==> config.mk <==
export PLATFORM = ihp-sg13g2
export DESIGN_NAME = sim_jtag_vector_driver
export DESIGN_NICKNAME = d
export VERILOG_FILES = /design/src/rtl/sim_jtag_vector_driver.sv
export SDC_FILE = /design/constraint.sdc
export NUM_CORES = 1
export LEC_CHECK = 0
export BUFFER_PORTS_ARGS = -buffer_cell sg13g2_buf_2
export CORE_ASPECT_RATIO = 0.8
export CORE_UTILIZATION = 55
export DETAILED_ROUTE_END_ITERATION = 8
export PLACE_DENSITY_LB_ADDON = 0.08
export REMOVE_ABC_BUFFERS = 1
export SLEW_MARGIN = 20
export SYNTH_ARGS = -nofsm -noshare
export SYNTH_HDL_FRONTEND = slang
export SYNTH_SLANG_ARGS = --single-unit
==> constraint.sdc <==
create_clock -name clock -period 2.3 [get_ports clock]
set_input_delay 0 -clock clock [delete_from_list [all_inputs] [get_ports clock]]
set_output_delay 0 -clock clock [all_outputs]
set_load 0.02 [all_outputs]
==> src/rtl/sim_jtag_vector_driver.sv <==
// Vector-command JTAG pin driver: shifts up to VEC_W TMS/TDI bits LSB-first on a generated TCK
// and returns the TDO bits captured on each TCK rising edge.
module sim_jtag_vector_driver #(
    parameter int          VEC_W      = 32,
    parameter int          LEN_W      = 6,
    parameter int          TICK_DELAY = 50,
    parameter logic [15:0] LFSR_SEED  = 16'hACE1
) (
    input  logic             clock,
    input  logic             reset,
    input  logic             enable,
    input  logic             init_done,
    input  logic             cmd_valid,
    output logic             cmd_ready,
    input  logic [LEN_W-1:0] cmd_len,
    input  logic [VEC_W-1:0] cmd_tms,
    input  logic [VEC_W-1:0] cmd_tdi,
    input  logic             cmd_trst,
    input  logic             cmd_capture,
    output logic             rsp_valid,
    input  logic             rsp_ready,
    output logic [VEC_W-1:0] rsp_tdo,
    output logic [LEN_W-1:0] rsp_len,
    output logic             jtag_TCK,
    output logic             jtag_TMS,
    output logic             jtag_TDI,
    output logic             jtag_TRSTn,
    input  logic             jtag_TDO_data,
    input  logic             jtag_TDO_driven,
    output logic             busy
);

    localparam int IDX_W = (VEC_W > 1) ? $clog2(VEC_W) : 1;
    localparam int CNT_W = (TICK_DELAY > 0) ? $clog2(TICK_DELAY + 1) : 1;
    localparam logic [LEN_W-1:0] LP_VEC_LEN = LEN_W'(VEC_W);
    localparam logic [CNT_W-1:0] LP_TICK    = CNT_W'(TICK_DELAY);

    typedef enum logic [1:0] {
        S_IDLE,
        S_LOW,
        S_HIGH,
        S_RESP
    } state_t;

    state_t             r_state;
    logic               r_sticky;
    logic [15:0]        r_lfsr;
    logic [CNT_W-1:0]   r_cnt;
    logic [IDX_W-1:0]   r_idx;
    logic [LEN_W-1:0]   r_len;
    logic [VEC_W-1:0]   r_tms;
    logic [VEC_W-1:0]   r_tdi;
    logic [VEC_W-1:0]   r_tdo;
    logic               r_trst;
    logic               r_capture;
    logic               r_rsp_valid;
    logic               r_tck;
    logic               r_tms_o;
    logic               r_tdi_o;
    logic               r_trstn;

    logic [LEN_W-1:0]   w_len_clamped;
    logic               w_ready;
    logic               w_accept;
    logic               w_sample;
    logic               w_last;
    logic [IDX_W-1:0]   w_next_idx;
    logic               w_lfsr_fb;

    assign w_len_clamped = (cmd_len > LP_VEC_LEN) ? LP_VEC_LEN : cmd_len;
    assign w_ready       = (r_state == S_IDLE) & enable & r_sticky;
    assign w_accept      = cmd_valid & w_ready;
    assign w_sample      = jtag_TDO_driven ? jtag_TDO_data : r_lfsr[0];
    assign w_last        = (LEN_W'(r_idx) == (r_len - LEN_W'(1)));
    assign w_next_idx    = r_idx + IDX_W'(1);
    assign w_lfsr_fb     = r_lfsr[0] ^ r_lfsr[2] ^ r_lfsr[3] ^ r_lfsr[5];

    assign cmd_ready  = w_ready;
    assign busy       = (r_state != S_IDLE);
    assign rsp_valid  = r_rsp_valid;
    assign rsp_tdo    = r_tdo;
    assign rsp_len    = r_len;
    assign jtag_TCK   = r_tck;
    assign jtag_TMS   = r_tms_o;
    assign jtag_TDI   = r_tdi_o;
    assign jtag_TRSTn = r_trstn;

    // Fill source for an undriven TDO; free-runs so successive captures see fresh values.
    always_ff @(posedge clock or negedge reset) begin
        if (!reset) begin
            r_lfsr <= LFSR_SEED;
        end else begin
            r_lfsr <= {w_lfsr_fb, r_lfsr[15:1]};
        end
    end

    always_ff @(posedge clock or negedge reset) begin
        if (!reset) begin
            r_state     <= S_IDLE;
            r_sticky    <= 1'b0;
            r_cnt       <= '0;
            r_idx       <= '0;
            r_len       <= '0;
            r_tms       <= '0;
            r_tdi       <= '0;
            r_tdo       <= '0;
            r_trst      <= 1'b0;
            r_capture   <= 1'b0;
            r_rsp_valid <= 1'b0;
            r_tck       <= 1'b0;
            r_tms_o     <= 1'b1;
            r_tdi_o     <= 1'b0;
            r_trstn     <= 1'b1;
        end else begin
            if (init_done) begin
                r_sticky <= 1'b1;
            end
            case (r_state)
                S_IDLE: begin
                    if (w_accept) begin
                        r_tdo <= '0;
                        r_len <= w_len_clamped;
                        if (w_len_clamped != '0) begin
                            r_tms     <= cmd_tms;
                            r_tdi     <= cmd_tdi;
                            r_trst    <= cmd_trst;
                            r_capture <= cmd_capture;
                            r_idx     <= '0;
                            r_cnt     <= LP_TICK;
                            r_tms_o   <= cmd_trst | cmd_tms[0];
                            r_tdi_o   <= ~cmd_trst & cmd_tdi[0];
                            r_trstn   <= ~cmd_trst;
                            r_state   <= S_LOW;
                        end else if (cmd_capture) begin
                            r_rsp_valid <= 1'b1;
                            r_state     <= S_RESP;
                        end
                    end
                end
                S_LOW: begin
                    if (enable) begin
                        if (r_cnt == '0) begin
                            r_tck        <= 1'b1;
                            r_tdo[r_idx] <= w_sample;
                            r_cnt        <= LP_TICK;
                            r_state      <= S_HIGH;
                        end else begin
                            r_cnt <= r_cnt - CNT_W'(1);
                        end
                    end
                end
                S_HIGH: begin
                    if (enable) begin
                        if (r_cnt == '0) begin
                            r_tck <= 1'b0;
                            // TMS/TDI only move on the falling TCK edge, giving a full phase of setup and hold.
                            if (w_last) begin
                                r_tms_o <= 1'b1;
                                r_tdi_o <= 1'b0;
                                r_trstn <= 1'b1;
                                if (r_capture) begin
                                    r_rsp_valid <= 1'b1;
                                    r_state     <= S_RESP;
                                end else begin
                                    r_state <= S_IDLE;
                                end
                            end else begin
                                r_idx   <= w_next_idx;
                                r_tms_o <= r_trst | r_tms[w_next_idx];
                                r_tdi_o <= ~r_trst & r_tdi[w_next_idx];
                                r_cnt   <= LP_TICK;
                                r_state <= S_LOW;
                            end
                        end else begin
                            r_cnt <= r_cnt - CNT_W'(1);
                        end
                    end
                end
                S_RESP: begin
                    if (rsp_ready) begin
                        r_rsp_valid <= 1'b0;
                        r_state     <= S_IDLE;
                    end
                end
                default: begin
                    r_state <= S_IDLE;
                end
            endcase
        end
    end

endmodule

Word-level counts from Yosys, hierarchy flattened
Index checks and enable logic that the tools add are counted.
W data, S select, Z words.
- add/subtract/negate cells: 3
- multiply operators: 0
- divide/modulo/power cells: 0
- order comparisons: 4
- eq/ne operators: 18
- shifts and indexed selects: 0
- mux-type cells: 70
- bitwise gates (word level): 12
- reduce and logical (&&, ||, !) cells: 20
- operator list (kind ; number):
    $mux W32 ; 3
    $pmux W32 S2 ; 1
    $mux W6 ; 8
    $bwmux W32 ; 1
    $mux W1 ; 31
    $mux W5 ; 5
    $ne A2 B2 Y1 const B ; 11
    $mux W2 ; 10
    $pmux W6 S3 ; 1
    $reduce_and A6 Y1 ; 3
    $lt A5 B6 Y1 const B ; 2
    $sub A6 B1 Y6 const B ; 2
    $bmux W1 S5 ; 2
    $pmux W5 S2 ; 1
    $reduce_and A5 Y1 ; 2
    $reduce_and A9 Y1 ; 1
    $pmux W1 S2 ; 4
    $pmux W2 S4 ; 1
    $reduce_bool A2 Y1 ; 4
    $reduce_and A7 Y1 ; 1
    $eq A5 B6 Y1 ; 1
    $gt A6 B6 Y1 const B ; 1
    $logic_not A6 Y1 ; 1
    $reduce_bool A3 Y1 ; 2
    other kinds (19) ; 28
- register bits: 139
- latch bits: 0
- memory bits (writable): 0
- ROM bits: 0
- input bits: 80
- memories kept: 0

Depth between registers and ports, before layout
Gate-level depths: netlist of the first run.
- depth in word-level cells: 8
- mapped depth: 10

Worst setup path before layout of the first run
Ideal clock, no wire load.
- kind: reg-to-reg
- start point: register r_len[1] (netlist: rsp_len[1])
- end point: register r_idx[3]
- library setup time: 0.117 ns
- data arrival time: 1.193 ns
- slack: 0.990 ns
- cell stages (with the launch flop): 8
- period minus slack after synthesis: 1.310 ns
- cells stage by stage: dfrbpq_1 nor2b_1 mux2_1 nand3b_1 a221oi_1 a21o_1 buf_8 a21o_1
- longest elaborated chain between the ends: 4
- ends and longest elaborated chain (element ; RTL line ; text):
    start, declared ; 50 ; logic [LEN_W-1:0] r_len;
    start signal, assigned ; 122 ; r_len <= w_len_clamped;
    $sub A6 B1 Y6 ; 74 ; assign w_last = (LEN_W'(r_idx) == (r_len - LEN_W'(1)));
    $eq A5 B6 Y1 ; 74 ;
    $ne A2 B2 Y1 (no line) ; -- ;
    $reduce_and A6 Y1 (no line) ; -- ;
    end signal, assigned ; 168 ; r_idx <= w_next_idx;
    end, declared ; 49 ; logic [IDX_W-1:0] r_idx;
Every way passes these cells.
A chain may end at the register's enable or synchronous reset.

Worst setup path in the final report of the first run
- start point: register r_cnt[0]
- end point: register r_tdo[25] (netlist: rsp_tdo[25])
- longest elaborated chain between the ends: 3
- ends and longest elaborated chain (element ; RTL line ; text):
    start, declared ; 48 ; logic [CNT_W-1:0] r_cnt;
    start signal, assigned ; 148 ; r_cnt <= r_cnt - CNT_W'(1);
    start signal, assigned ; 175 ; r_cnt <= r_cnt - CNT_W'(1);
    $logic_not A6 Y1 ; 142 ; if (r_cnt == '0) begin
    $ne A2 B2 Y1 (no line) ; -- ;
    $reduce_and A4 Y1 (no line) ; -- ;
    end signal, assigned by index ; 144 ; r_tdo[r_idx] <= w_sample;
    end, declared ; 53 ; logic [VEC_W-1:0] r_tdo;
Every way passes these cells.

==> summary.md, run 1 <==
| Metric | Value |
|---|---|
| Post-synth top flop | dfrbpq_1 |
| Worst Hold Launch | cmd_valid |
| Diode count | 0 |
| Skew-Pair Late Insertion Delay | 0.37 ns |
| Number of tapcells | 0 |
| Clk pwr share | 0.313 |
| Metal3 WL post-DR | 11800 um |
| P per Cell Area | 568 nW/um^2 |
| Final Util | 0.737 |
| Comb power frac | 0.202 |
| Library cells used by synthesis | 38 |
| Slew @ Worst Pin | 0.513 ns |
| CTS Sinks | 139 |
| Setup tns final | 0 ns |
| CTS clk-pin slew, worst paths | 0.02 ns |
| Total gr overflow | 0 |
| Worst path arrival time | 2.04 ns |
| Core ar. | 22400 um^2 |
| CP max stage delay | 0.51 ns |
| Post-Syn Area | 12700 um^2 |
| Reg2reg path depth | 5 |
| Top Ports | 125 |
| Static Leak | 522 nW |
| Period Utilization, post-route | 0.792 |
| Row cnt | 35 |
| Final slew viol count | 0 |
| Initial antenna violation count | 0 |
| Port buffer count | 124 |
| Sw Share | 0.220 |
| CP max-delay cell | a221oi_1 |
| CP bufs+invs | 0 |
| Sequential cell area fraction in the yosys report | 0.535 |
| Post-CTS setup buffers | 0 |
| Reg2Reg Setup Slack | 0.48 ns |
| H-Tree Depth | 5 |
| HP Class | primary input to flip-flop |
| Max-cap violations | 0 |
| Yosys warnings | 1 |
| R2r startpoint | r_cnt[0]$_DFFE_PN0P_ |
| Relative slew slack | 0.795 |
| CP cell instances | nor4_2, nand3_1, a221oi_1, nand2_2, o21ai_1 |
| Cells on Worst Hold Path | 4 |
| Final net count | 1006 |
| DR vias/cell | 6.29 |
| P&R area growth vs syn | 29.7% |
| Fill cells | 917 |
| Startpoint types | flip-flop |
| Hold endpoint | rsp_len[4]$_DFFE_PN0P_ |
| Hold Fails Final Rpt | 0 |
| Final min period | 1.82 ns |
| Setup WS pre-CTS | 0.478 ns |
| Drt wl/cell | 29.4 um |
| Sequential power share | 0.485 |
| Antenna viol nets, final | 0 |
| DRC | 0 |
| Internal | 7.32 mW |
| Post-Syn Area per Cell | 19.9 um^2 |
| Metal2 Routed Length | 14700 um |
| Failing checks | fanout limit |
| Synthesized instance count | 640 |
| Detail Placement HPWL | 19100 um |
| Die Span Y | 171 um |
| RSZ-0062 raised after global routing | false |
| CTS Buf Count | 49 |
| Max-fanout violation count | 1 |
| Gp weighted congestion | 0.509 |
| CTS root buf | buf_8 |
| Final worst setup slack | 0.478 ns |
| Global-route wire length before repair | 42800 um |
| Vias in the first global route | 6090 |
| Crit path capture type | flip-flop |
| R2r endpoint | rsp_tdo[25]$_DFFE_PN0P_ |
| CP delay by family, top | simple AND/OR/NAND/NOR gates |
| Share of layout cells above drive strength 1 | 0.210 |
| Setup violations, final | 0 |
| DIE WIDTH | 205 um |
| Outcome | finished with violations |
| Die ar. | 35100 um^2 |
| Detailed-route via count | 5880 |
| Worst-path maximum fanout | 8 |
| Max Root-Sink Buffers | 3 |
| Worst setup path class | flip-flop to flip-flop |
| Post-Route WL | 27500 um |
| CTS tree | built |
| Worst EP required | 2.52 ns |
| Largest net degree at the start of global routing | 17 |
| Post-route clock skew | 0.00854 ns |
| Tot GR Track Use | 0.106 |
| Max IR drop VDD | 8.50 mV |
| Pre-Repair DR Iteration Count | 5 |
| Starting density of the core | 0.568 |
| #FFs+latches synth | 139 |
| Fmax | 549 MHz |
| Sw Pwr | 2.06 mW |
| Metal4 routed WL | 983 um |
| Initial drt markers | 276 |
-- through the flow --
step | cell area [um^2] | hold WS, ns | total power [mW] | instances
floorplan | 11900 | 0.0970 | 5.84 | 593
global placement | 13600 | 0.167 | 6.28 | 794
detailed placement | 13600 | 0.165 | 6.33 | 794
CTS | 16500 | 0.0821 | 9.36 | 935
global route | 16500 | 0.122 | 9.75 | 935
finish | 16500 | 0.109 | 9.38 | 935
-- cells in the final DEF (no fill, tap or decap), types with 17 or more instances in the layout --
cell type,n
nand2_1,32
buf_1,75
o21ai_1,88
a21oi_1,46
dfrbpq_1,139
nand2b_1,18
dlygate4sd3_1,81
nor2b_1,17
nand3_1,17
mux2_1,85
buf_2,125
buf_8,34
nor2_1,27
inv_1,31
-- cells in the mapped netlist (3+ instances only) --
cell type	count	area, um^2
buf_1	10	72.6
xnor2_1	5	72.6
a22oi_1	16	174
nor3_2	3	49.0
o21ai_1	88	798
nand2_1	32	232
mux4_1	5	191
mux2_1	85	1540
a21o_1	6	76.2
nand2b_1	18	163
nor2_2	6	65.3
nand4_1	7	76.2
and3_1	3	38.1
nor3_1	4	36.3
and2_1	10	90.7
buf_8	15	354
nor2b_1	17	154
a221oi_1	8	116
buf_2	12	109
dfrbpq_1	139	6810
a21oi_1	46	417
nand3_1	17	154
nand2_2	6	65.3
nor2_1	27	196
or4_1	3	43.5
nand3b_1	5	63.5
buf_4	6	87.1
inv_1	20	109
or2_1	6	54.4
buf_16	4	181
-- worst register-to-register path, stage delays in order (launching register included) --
cell,delay [ns]
dfrbpq_1,0.23
nor4_2,0.21
nand3_1,0.26
a221oi_1,0.51
nand2_2,0.31
o21ai_1,0.15
-- sequential cells by signal, indices dropped and copies added, names as in the netlist --
name / cells
jtag_TMS: 1
r_sticky: 1
r_tdi: 32
rsp_tdo: 32
r_trst: 1
r_capture: 1
rsp_valid: 1
jtag_TRSTn: 1
r_lfsr: 16
r_cnt: 6
jtag_TDI: 1
jtag_TCK: 1
rsp_len: 6
r_idx: 5
r_state: 2
r_tms: 32
-- worst max path at each step --
stage	from	endpoint	slack, ns	cells past startpoint
6_report	r_cnt[0]$_DFFE_PN0P_	rsp_tdo[25]$_DFFE_PN0P_	0.48	5
5_1_grt	r_cnt[0]$_DFFE_PN0P_	rsp_tdo[25]$_DFFE_PN0P_	0.31	5
4_1_cts	r_cnt[0]$_DFFE_PN0P_	rsp_tdo[26]$_DFFE_PN0P_	0.45	5
3_5_place_dp	r_cnt[0]$_DFFE_PN0P_	rsp_tdo[29]$_DFFE_PN0P_	0.48	5
3_3_place_gp	r_cnt[0]$_DFFE_PN0P_	rsp_tdo[25]$_DFFE_PN0P_	0.63	5
2_1_floorplan	r_state[0]$_DFFE_PN0P_	r_idx[1]$_DFFE_PN0P_	-1.56	6
-- power groups by stage --
stage | Combinational (mW) | Clock [mW] | Sequential [mW]
2_1_floorplan | 1.30 | 0 | 4.54
3_3_place_gp | 1.74 | 0 | 4.54
3_5_place_dp | 1.77 | 0 | 4.56
4_1_cts | 1.87 | 2.95 | 4.54
5_1_grt | 2.07 | 3.07 | 4.61
6_report | 1.90 | 2.93 | 4.55
-- final cells by class --
class                      count  area (um^2)  area share
sequential                   139         6810       0.412
multi-input combinational    433         5000       0.303
timing repair buffer         282         3020       0.183
clock buffer                  49         1500      0.0911
inverter                      21          116     0.00703
clock inverter                11         59.9     0.00363
-- cell families (layout without fill, tap and decap cells) --
| logic type | count (synthesis) | count (layout) | synth area share |
|---|---|---|---|
| flops | 139 | 139 | 0.535 |
| compound gates | 164 | 164 | 0.124 |
| mux | 90 | 90 | 0.136 |
| buf+inv | 68 | 363 | 0.0723 |
| simple gates | 172 | 172 | 0.125 |
| xor+xnor | 7 | 7 | 0.00798 |
-- routing by layer --
layer   part of all wire  global-route usage
Metal4             0.036            0.000259
Metal5                 0                   0
Metal2              0.54               0.279
Metal3              0.43               0.160
-- what timing repair did --
action,4_1_cts,5_1_grt
hold buffers,81,0
resized for setup,0,0
hold endpoints to repair,82,0
setup endpoints to repair,0,0
Power figures use the tool's default switching activity.
==> inputs of run 2 (changes only) <==
--- a/config.mk
+++ b/config.mk
@@ -5,6 +5,7 @@
 export SDC_FILE = /design/constraint.sdc
 export NUM_CORES = 1
 export LEC_CHECK = 0
+export ABC_AREA = 1
 export BUFFER_PORTS_ARGS = -buffer_cell sg13g2_buf_2
 export CORE_ASPECT_RATIO = 0.8
 export CORE_UTILIZATION = 55
==> constraint.sdc (replaced) <==
create_clock -name clock -period 1.86 [get_ports clock]
set_input_delay 0 -clock clock [delete_from_list [all_inputs] [get_ports clock]]
set_output_delay 0 -clock clock [all_outputs]
set_load 0.02 [all_outputs]
==> summary.md, run 2 <==
| Metric | Value |
|---|---|
| Static Leak | 449 nW (-14%) |
| Pre-Repair DR Iteration Count | 5 (unchanged) |
| Most frequent cells after synthesis | nand2_1 (163), dfrbpq_1 (139), o21ai_1 (95) |
| Number of tapcells | 0 (unchanged) |
| Metal3 WL post-DR | 11900 um (+1.4%) |
| Reg2reg path depth | 9 (+4) |
| CTS Buf Count | 49 (unchanged) |
| Top-count cell post-synth | nand2_1 |
| Die ar. | 34100 um^2 (-2.8%) |
| Most frequent cells in the layout | nand2_1 (162), dfrbpq_1 (139), buf_2 (126) |
| Total gr overflow | 0 (unchanged) |
| Failing checks | fanout limit |
| Post-route clock skew | 0.00653 ns (-0.00201 ns) |
| Drt wl/cell | 25.8 um (-12%) |
| Period Utilization, post-route | 0.905 (+0.113) |
| P&R area growth vs syn | 34.0% |
| Library cells used by synthesis | 25 (-34%) |
| Global-route wire length before repair | 43400 um (+1.2%) |
| Gp weighted congestion | 0.516 (+1.6%) |
| #FFs+latches synth | 139 (unchanged) |
| Worst-path maximum fanout | 8 (unchanged) |
| Share of layout cells above drive strength 1 | 0.182 (-0.0281) |
| DIE WIDTH | 202 um (-1.5%) |
| Top Ports | 125 (unchanged) |
| Die Span Y | 169 um (-1.4%) |
| Top-area cell type share of the netlist area | 0.554 (+0.0193) |
| CTS clk-pin slew, worst paths | 0.02 ns (about the same) |
| Final min period | 1.68 ns (-0.138 ns) |
| Final slew viol count | 0 (unchanged) |
| Post-Syn Area per Cell | 16.3 um^2 (-18%) |
| Hold Fails Final Rpt | 0 (unchanged) |
| Skew-Pair Late Insertion Delay | 0.37 ns (about the same) |
| Slew @ Worst Pin | 0.291 ns (-0.222 ns) |
| Top cells by area, synth | dfrbpq_1 (55%), nand2_1 (9.6%), mux2_1 (8.9%) |
| DRC | 0 (unchanged) |
| Fill cells | 887 (-3.3%) |
| Vias in the first global route | 6416 (+5.4%) |
| Startpoint types | flip-flop |
| Metal4 routed WL | 796 um (-19%) |
| Row cnt | 34 (-2.9%) |
| HP Class | primary input to async pin |
| Yosys top cell by area | dfrbpq_1 |
| Core ar. | 21400 um^2 (-4.5%) |
| Multi-input logic area | 4690 um^2 (-6.2%) |
| Max-fanout violation count | 1 (unchanged) |
| Finished Cell Area | 16500 um^2 (-0.27%) |
| Post-Syn Area | 12300 um^2 (-3.5%) |
| Detailed-route via count | 6101 (+3.8%) |
| Post-synth top flop | dfrbpq_1 |
| Antenna viol nets, final | 0 (unchanged) |
| DP Area | 13600 um^2 (-0.12%) |
| H-Tree Depth | 5 (unchanged) |
| Detail Placement HPWL | 19800 um (+3.4%) |
| Synthesized instance count | 753 (+18%) |
| Crit path capture type | flip-flop |
| Port buffer count | 124 (unchanged) |
| Initial drt markers | 431 (+56%) |
| Worst path arrival time | 1.92 ns (-0.12 ns) |
| CTS tree | built |
| Final Util | 0.769 (+0.0327) |
| DR vias/cell | 5.80 (-7.8%) |
| Relative slew slack | 0.884 (+0.0884) |
| Starting density of the core | 0.574 (+0.00613) |
| Worst setup path class | flip-flop to flip-flop |
| Yosys warnings | 1 (unchanged) |
| Worst EP required | 2.10 ns (-0.42 ns) |
| Setup violations, final | 0 (unchanged) |
| RSZ-0062 raised after global routing | false |
| Fmax | 594 MHz (+8.2%) |
| Initial antenna violation count | 0 (unchanged) |
| CTS root buf | buf_8 |
| Final net count | 1123 (+12%) |
| Max Root-Sink Buffers | 3 (unchanged) |
| Metal2 Routed Length | 14400 um (-2.4%) |
| Sequential cell area fraction in the yosys report | 0.554 (+0.0193) |
| Post-Route WL | 27100 um (-1.3%) |
| Outcome | finished with violations |
| Setup tns final | 0 ns (unchanged) |
| Largest net degree at the start of global routing | 17 (unchanged) |
| P per Cell Area | 741 nW/um^2 (+30%) |
| Diode count | 0 (unchanged) |
| Storage cell area | 6810 um^2 (unchanged) |
| Post-CTS setup buffers | 0 (unchanged) |
| Max-cap violations | 0 (unchanged) |
| Tot GR Track Use | 0.109 (+0.00275) |
| CTS Sinks | 139 (unchanged) |
| Most common cell after layout, fill and taps aside | nand2_1 |
| Max IR drop VDD | 8.63 mV (+1.6%) |
## run 2: cell types whose count changed after synthesis, sizes merged, moves of 17 or more
cell,delta
nand2,+128
mux2,-25
buf,-17
inv,+70
a21oi,-29
nor2,+49
## run 2: area by class of cell
| class | instances | area share |
|---|---|---|
| inverter | 91 | 0.0304 |
| timing repair buffer | 269 | 0.176 |
| clock inverter | 11 | 0.00364 |
| sequential | 139 | 0.413 |
| multi-input combinational | 493 | 0.285 |
| clock buffer | 49 | 0.0913 |
## run 2: repair_timing
action                     4_1_cts  5_1_grt
hold buffers                    79        0
setup endpoints to repair        0       24
hold endpoints to repair        78        0
gates resized for setup          0        1
## run 2: critical path, stage by stage, from the launching register on
cell	delay, ns
dfrbpq_1	0.21
nor2_2	0.11
inv_1	0.09
nor2_1	0.12
nand2_2	0.14
inv_2	0.11
nand2_2	0.17
buf_1	0.21
buf_1	0.22
mux2_1	0.19
## run 2: kinds of logic (layout without fill, tap and decap cells)
family / count (synthesis) / after routing / share of synthesized area
muxes: 60 / 60 / 0.0886
DFF: 139 / 139 / 0.554
buffers and inverters: 121 / 420 / 0.0644
and+or+nand+nor: 303 / 303 / 0.191
xor gates and xnor gates: 11 / 11 / 0.0130
AOI/OAI and AO/OA: 119 / 119 / 0.0889
## run 2: where the power goes
group	switching, mW	internal, mW	total [mW]
registers	0.436	5.33	5.76
logic	1.59	1.19	2.78
clock network	1.10	2.56	3.66
## run 2: path summary, 6_finish.rpt
path,start,endpoint,slack (ns)
max,r_state[0]$_DFFE_PN0P_,r_tdi[28]$_DFFE_PN0P_,0.18
min,reset,r_cnt[2]$_DFFE_PN0P_,0.03
max reg2reg,r_state[0]$_DFFE_PN0P_,r_tdi[28]$_DFFE_PN0P_,0.18
min reg2reg,r_lfsr[7]$_DFF_PN1_,r_lfsr[6]$_DFF_PN1_,0.19
max in group asynchronous,reset,r_tdi[29]$_DFFE_PN0P_,1.29
min in group clock,jtag_TDO_driven,rsp_tdo[23]$_DFFE_PN0P_,0.06
## run 2: per-layer routing
layer | global-route usage | part of all wire | vias up
Metal3 | 0.168 | 0.44 | 147
Metal2 | 0.282 | 0.53 | 2824
Metal1 | - | - | 3127
Metal4 | 0 | 0.029 | 3
Metal5 | 0 | 0.00070 | -
## run 2: stage by stage
| step | cells | power, mW | worst slack (ns) | hold WS, ns |
|---|---|---|---|---|
| floorplan | 723 | 7.49 | -1.26 | 0.0970 |
| global placement | 913 | 8.31 | 0.151 | 0.167 |
| detailed placement | 913 | 8.40 | 0.0884 | 0.170 |
| CTS | 1052 | 12.2 | 0.102 | 0.0113 |
| global route | 1052 | 12.8 | 0.00566 | 0.000896 |
| finish | 1052 | 12.2 | 0.176 | 0.0256 |
==> inputs of run 3 (changes only) <==
--- a/config.mk
+++ b/config.mk
@@ -12,7 +12,6 @@
 export DETAILED_ROUTE_END_ITERATION = 8
 export PLACE_DENSITY_LB_ADDON = 0.08
 export REMOVE_ABC_BUFFERS = 1
-export SLEW_MARGIN = 20
 export SYNTH_ARGS = -nofsm -noshare
 export SYNTH_HDL_FRONTEND = slang
 export SYNTH_SLANG_ARGS = --single-unit
==> constraint.sdc (replaced) <==
create_clock -name clock -period 1.9 [get_ports clock]
set_input_delay 0.38 -clock clock [delete_from_list [all_inputs] [get_ports clock]]
set_output_delay 0.38 -clock clock [all_outputs]
set_load 0.02 [all_outputs]
==> summary.md, run 3 (synthesized netlist as in run 2, its figures left out) <==
| Metric | Value |
|---|---|
| Outcome | finished with violations |
| Failing checks | fanout limit |
| Core ar. | 21400 um^2 (unchanged) |
| Starting density of the core | 0.574 (unchanged) |
| Number of tapcells | 0 (unchanged) |
| Sw Pwr | 3.00 mW (-4.1%) |
| Most frequent cells in the layout | nand2_1 (163), dfrbpq_1 (139), buf_2 (134) |
| Metal2 Routed Length | 13000 um (-9.5%) |
| P per Cell Area | 775 nW/um^2 (+4.6%) |
| Sequential power share | 0.474 (+0.002) |
| Drt wl/cell | 25.7 um (-0.15%) |
| CTS Hold Bufs | 0 (-100%) |
| DRC | 0 (unchanged) |
| Port buffer count | 124 (unchanged) |
| Top Ports | 125 (unchanged) |
| Detail Placement HPWL | 19000 um (-4.0%) |
| DR vias/cell | 5.84 (+0.70%) |
| Max IR drop VDD | 13.1 mV (+52%) |
| Hold Worst Slack | 0.182 ns (+0.157 ns) |
| Fmax | 596 MHz (+0.30%) |
| Final net count | 1045 (-6.9%) |
| Skew-Pair Late Insertion Delay | 0.36 ns (about the same) |
| Final worst setup slack | 0.221 ns (+0.0450 ns) |
| Diode count | 0 (unchanged) |
| Detailed-route via count | 5688 (-6.8%) |
| Largest net degree at the start of global routing | 17 (unchanged) |
| CTS Buf Count | 49 (unchanged) |
| Crit path capture type | flip-flop |
| Post-Route WL | 25100 um (-7.6%) |
| Die ar. | 34100 um^2 (unchanged) |
| RSZ-0062 raised after global routing | false |
| Max-cap violations | 0 (unchanged) |
| H-Tree Depth | 5 (unchanged) |
| Worst EP required | 2.13 ns (+0.03 ns) |
| Worst path arrival time | 1.91 ns (about the same) |
| Comb power frac | 0.223 (-0.005) |
| Die Span Y | 169 um (unchanged) |
| Post-route clock skew | 0.00428 ns (-0.00224 ns) |
| Gp weighted congestion | 0.518 (+0.21%) |
| Metal4 routed WL | 516 um (-35%) |
| Tot GR Track Use | 0.100 (-0.00900) |
| Initial antenna violation count | 0 (unchanged) |
| Startpoint types | flip-flop |
| Clk pwr share | 0.303 (+0.003) |
| Static Leak | 495 nW (+10%) |
| Share of layout cells above drive strength 1 | 0.207 (+0.0258) |
| CTS tree | built |
| CTS root buf | buf_8 |
| Hold Fails Final Rpt | 0 (unchanged) |
| Pre-Repair DR Iteration Count | 4 (-1) |
| CTS Sinks | 139 (unchanged) |
| Total gr overflow | 0 (unchanged) |
| Max Root-Sink Buffers | 3 (unchanged) |
| Antenna viol nets, final | 0 (unchanged) |
| Period Utilization, post-route | 0.884 (-0.0217) |
| Vias in the first global route | 6001 (-6.5%) |
| Internal | 8.82 mW (-2.9%) |
| Relative slew slack | 0.878 (-0.00562) |
| Most common cell after layout, fill and taps aside | nand2_1 |
| HP Class | primary input to flip-flop |
| Final min period | 1.68 ns (-0.00496 ns) |
| Worst setup path class | flip-flop to flip-flop |
| Initial drt markers | 256 (-41%) |
| CTS clk-pin slew, worst paths | 0.03 ns (about the same) |
| Final slew viol count | 0 (unchanged) |
| Slew @ Worst Pin | 0.305 ns (+0.0141 ns) |
| Row cnt | 34 (unchanged) |
| Setup violations, final | 0 (unchanged) |
| Max-fanout violation count | 1 (unchanged) |
| Global-route wire length before repair | 40100 um (-7.5%) |
| Worst-path maximum fanout | 8 (unchanged) |
| DIE WIDTH | 202 um (unchanged) |
| P&R area growth vs syn | 24.1% |
| Metal3 WL post-DR | 11500 um (-3.3%) |
| Sw Share | 0.253 (-0.00248) |
| Setup WS pre-CTS | 0.184 ns (+0.0959 ns) |
==> run 3: cell count changes in the layout (fill, tap and decap cells not counted) <==
cell           delta
dlygate4sd3_1    -79
buf_1            -11
buf_2             +8
buf_4             +2
buf_8             +2
nand2_1           +1
nand2_2           -1
==> run 3: power groups by stage <==
| stage | Clock, mW | Sequential (mW) | Combinational (mW) |
|---|---|---|---|
| floorplan | 0 | 5.59 | 1.74 |
| global placement | 0 | 5.62 | 2.52 |
| detailed placement | 0 | 5.64 | 2.58 |
| CTS | 3.60 | 5.62 | 2.62 |
| global route | 3.76 | 5.69 | 2.94 |
| finish | 3.58 | 5.61 | 2.63 |
==> run 3: what timing repair did <==
item,in CTS,in global routing
hold endpoints to repair,0,0
gates resized for setup,0,2
setup endpoints to repair,0,14
setup buffers,0,0
==> run 3: worst paths after layout <==
kind,slack (ns),start,cells after the start,end
max in group asynchronous,1.08,reset,3,rsp_tdo[29]$_DFFE_PN0P_
worst max-delay path,0.22,r_cnt[0]$_DFFE_PN0P_,13,rsp_tdo[0]$_DFFE_PN0P_
worst min register to register,0.20,r_lfsr[9]$_DFF_PN0_,0,r_lfsr[8]$_DFF_PN0_
worst min-delay path,0.18,init_done,2,r_sticky$_DFFE_PN0P_
min in group asynchronous,0.44,reset,2,r_tms[17]$_DFFE_PN0P_
worst max register to register,0.22,r_cnt[0]$_DFFE_PN0P_,13,rsp_tdo[0]$_DFFE_PN0P_
==> run 3: per-stage QoR <==
stage	power [mW]	area (um^2)	util	TNS, ns	instances
floorplan	7.33	12000	-	-107.16	723
global placement	8.14	13700	0.639	0	914
detailed placement	8.22	13700	0.639	0	914
CTS	11.8	15200	0.712	0	974
global route	12.4	15200	0.712	0	974
finish	11.8	15200	0.712	0	974
==> run 3: critical path, cell delays in order (launching register included) <==
cell and delay [ns]:
dfrbpq_1 0.20, nor2_2 0.09, nand3b_1 0.17, nor2_2 0.10
nand2b_2 0.08, nor2_2 0.09, inv_2 0.05, o21ai_1 0.11
buf_2 0.15, buf_2 0.14, buf_1 0.16, o21ai_1 0.09
nand2_1 0.06, o21ai_1 0.07
==> run 3: layout make-up <==
type,count,area (um^2)
flip-flops and latches,139,6810
fillers,996,6160
multi-input cells,493,4690
repair buffers,191,1680
clock buffers,49,1500
inverters,91,501
clock inverters,11,59.9
==> run 3: metal layers <==
layer | GRT usage | part of all wire
Metal2 | 0.246 | 0.52
Metal4 | 0 | 0.021
Metal5 | 0 | 0.00056
Metal3 | 0.164 | 0.46
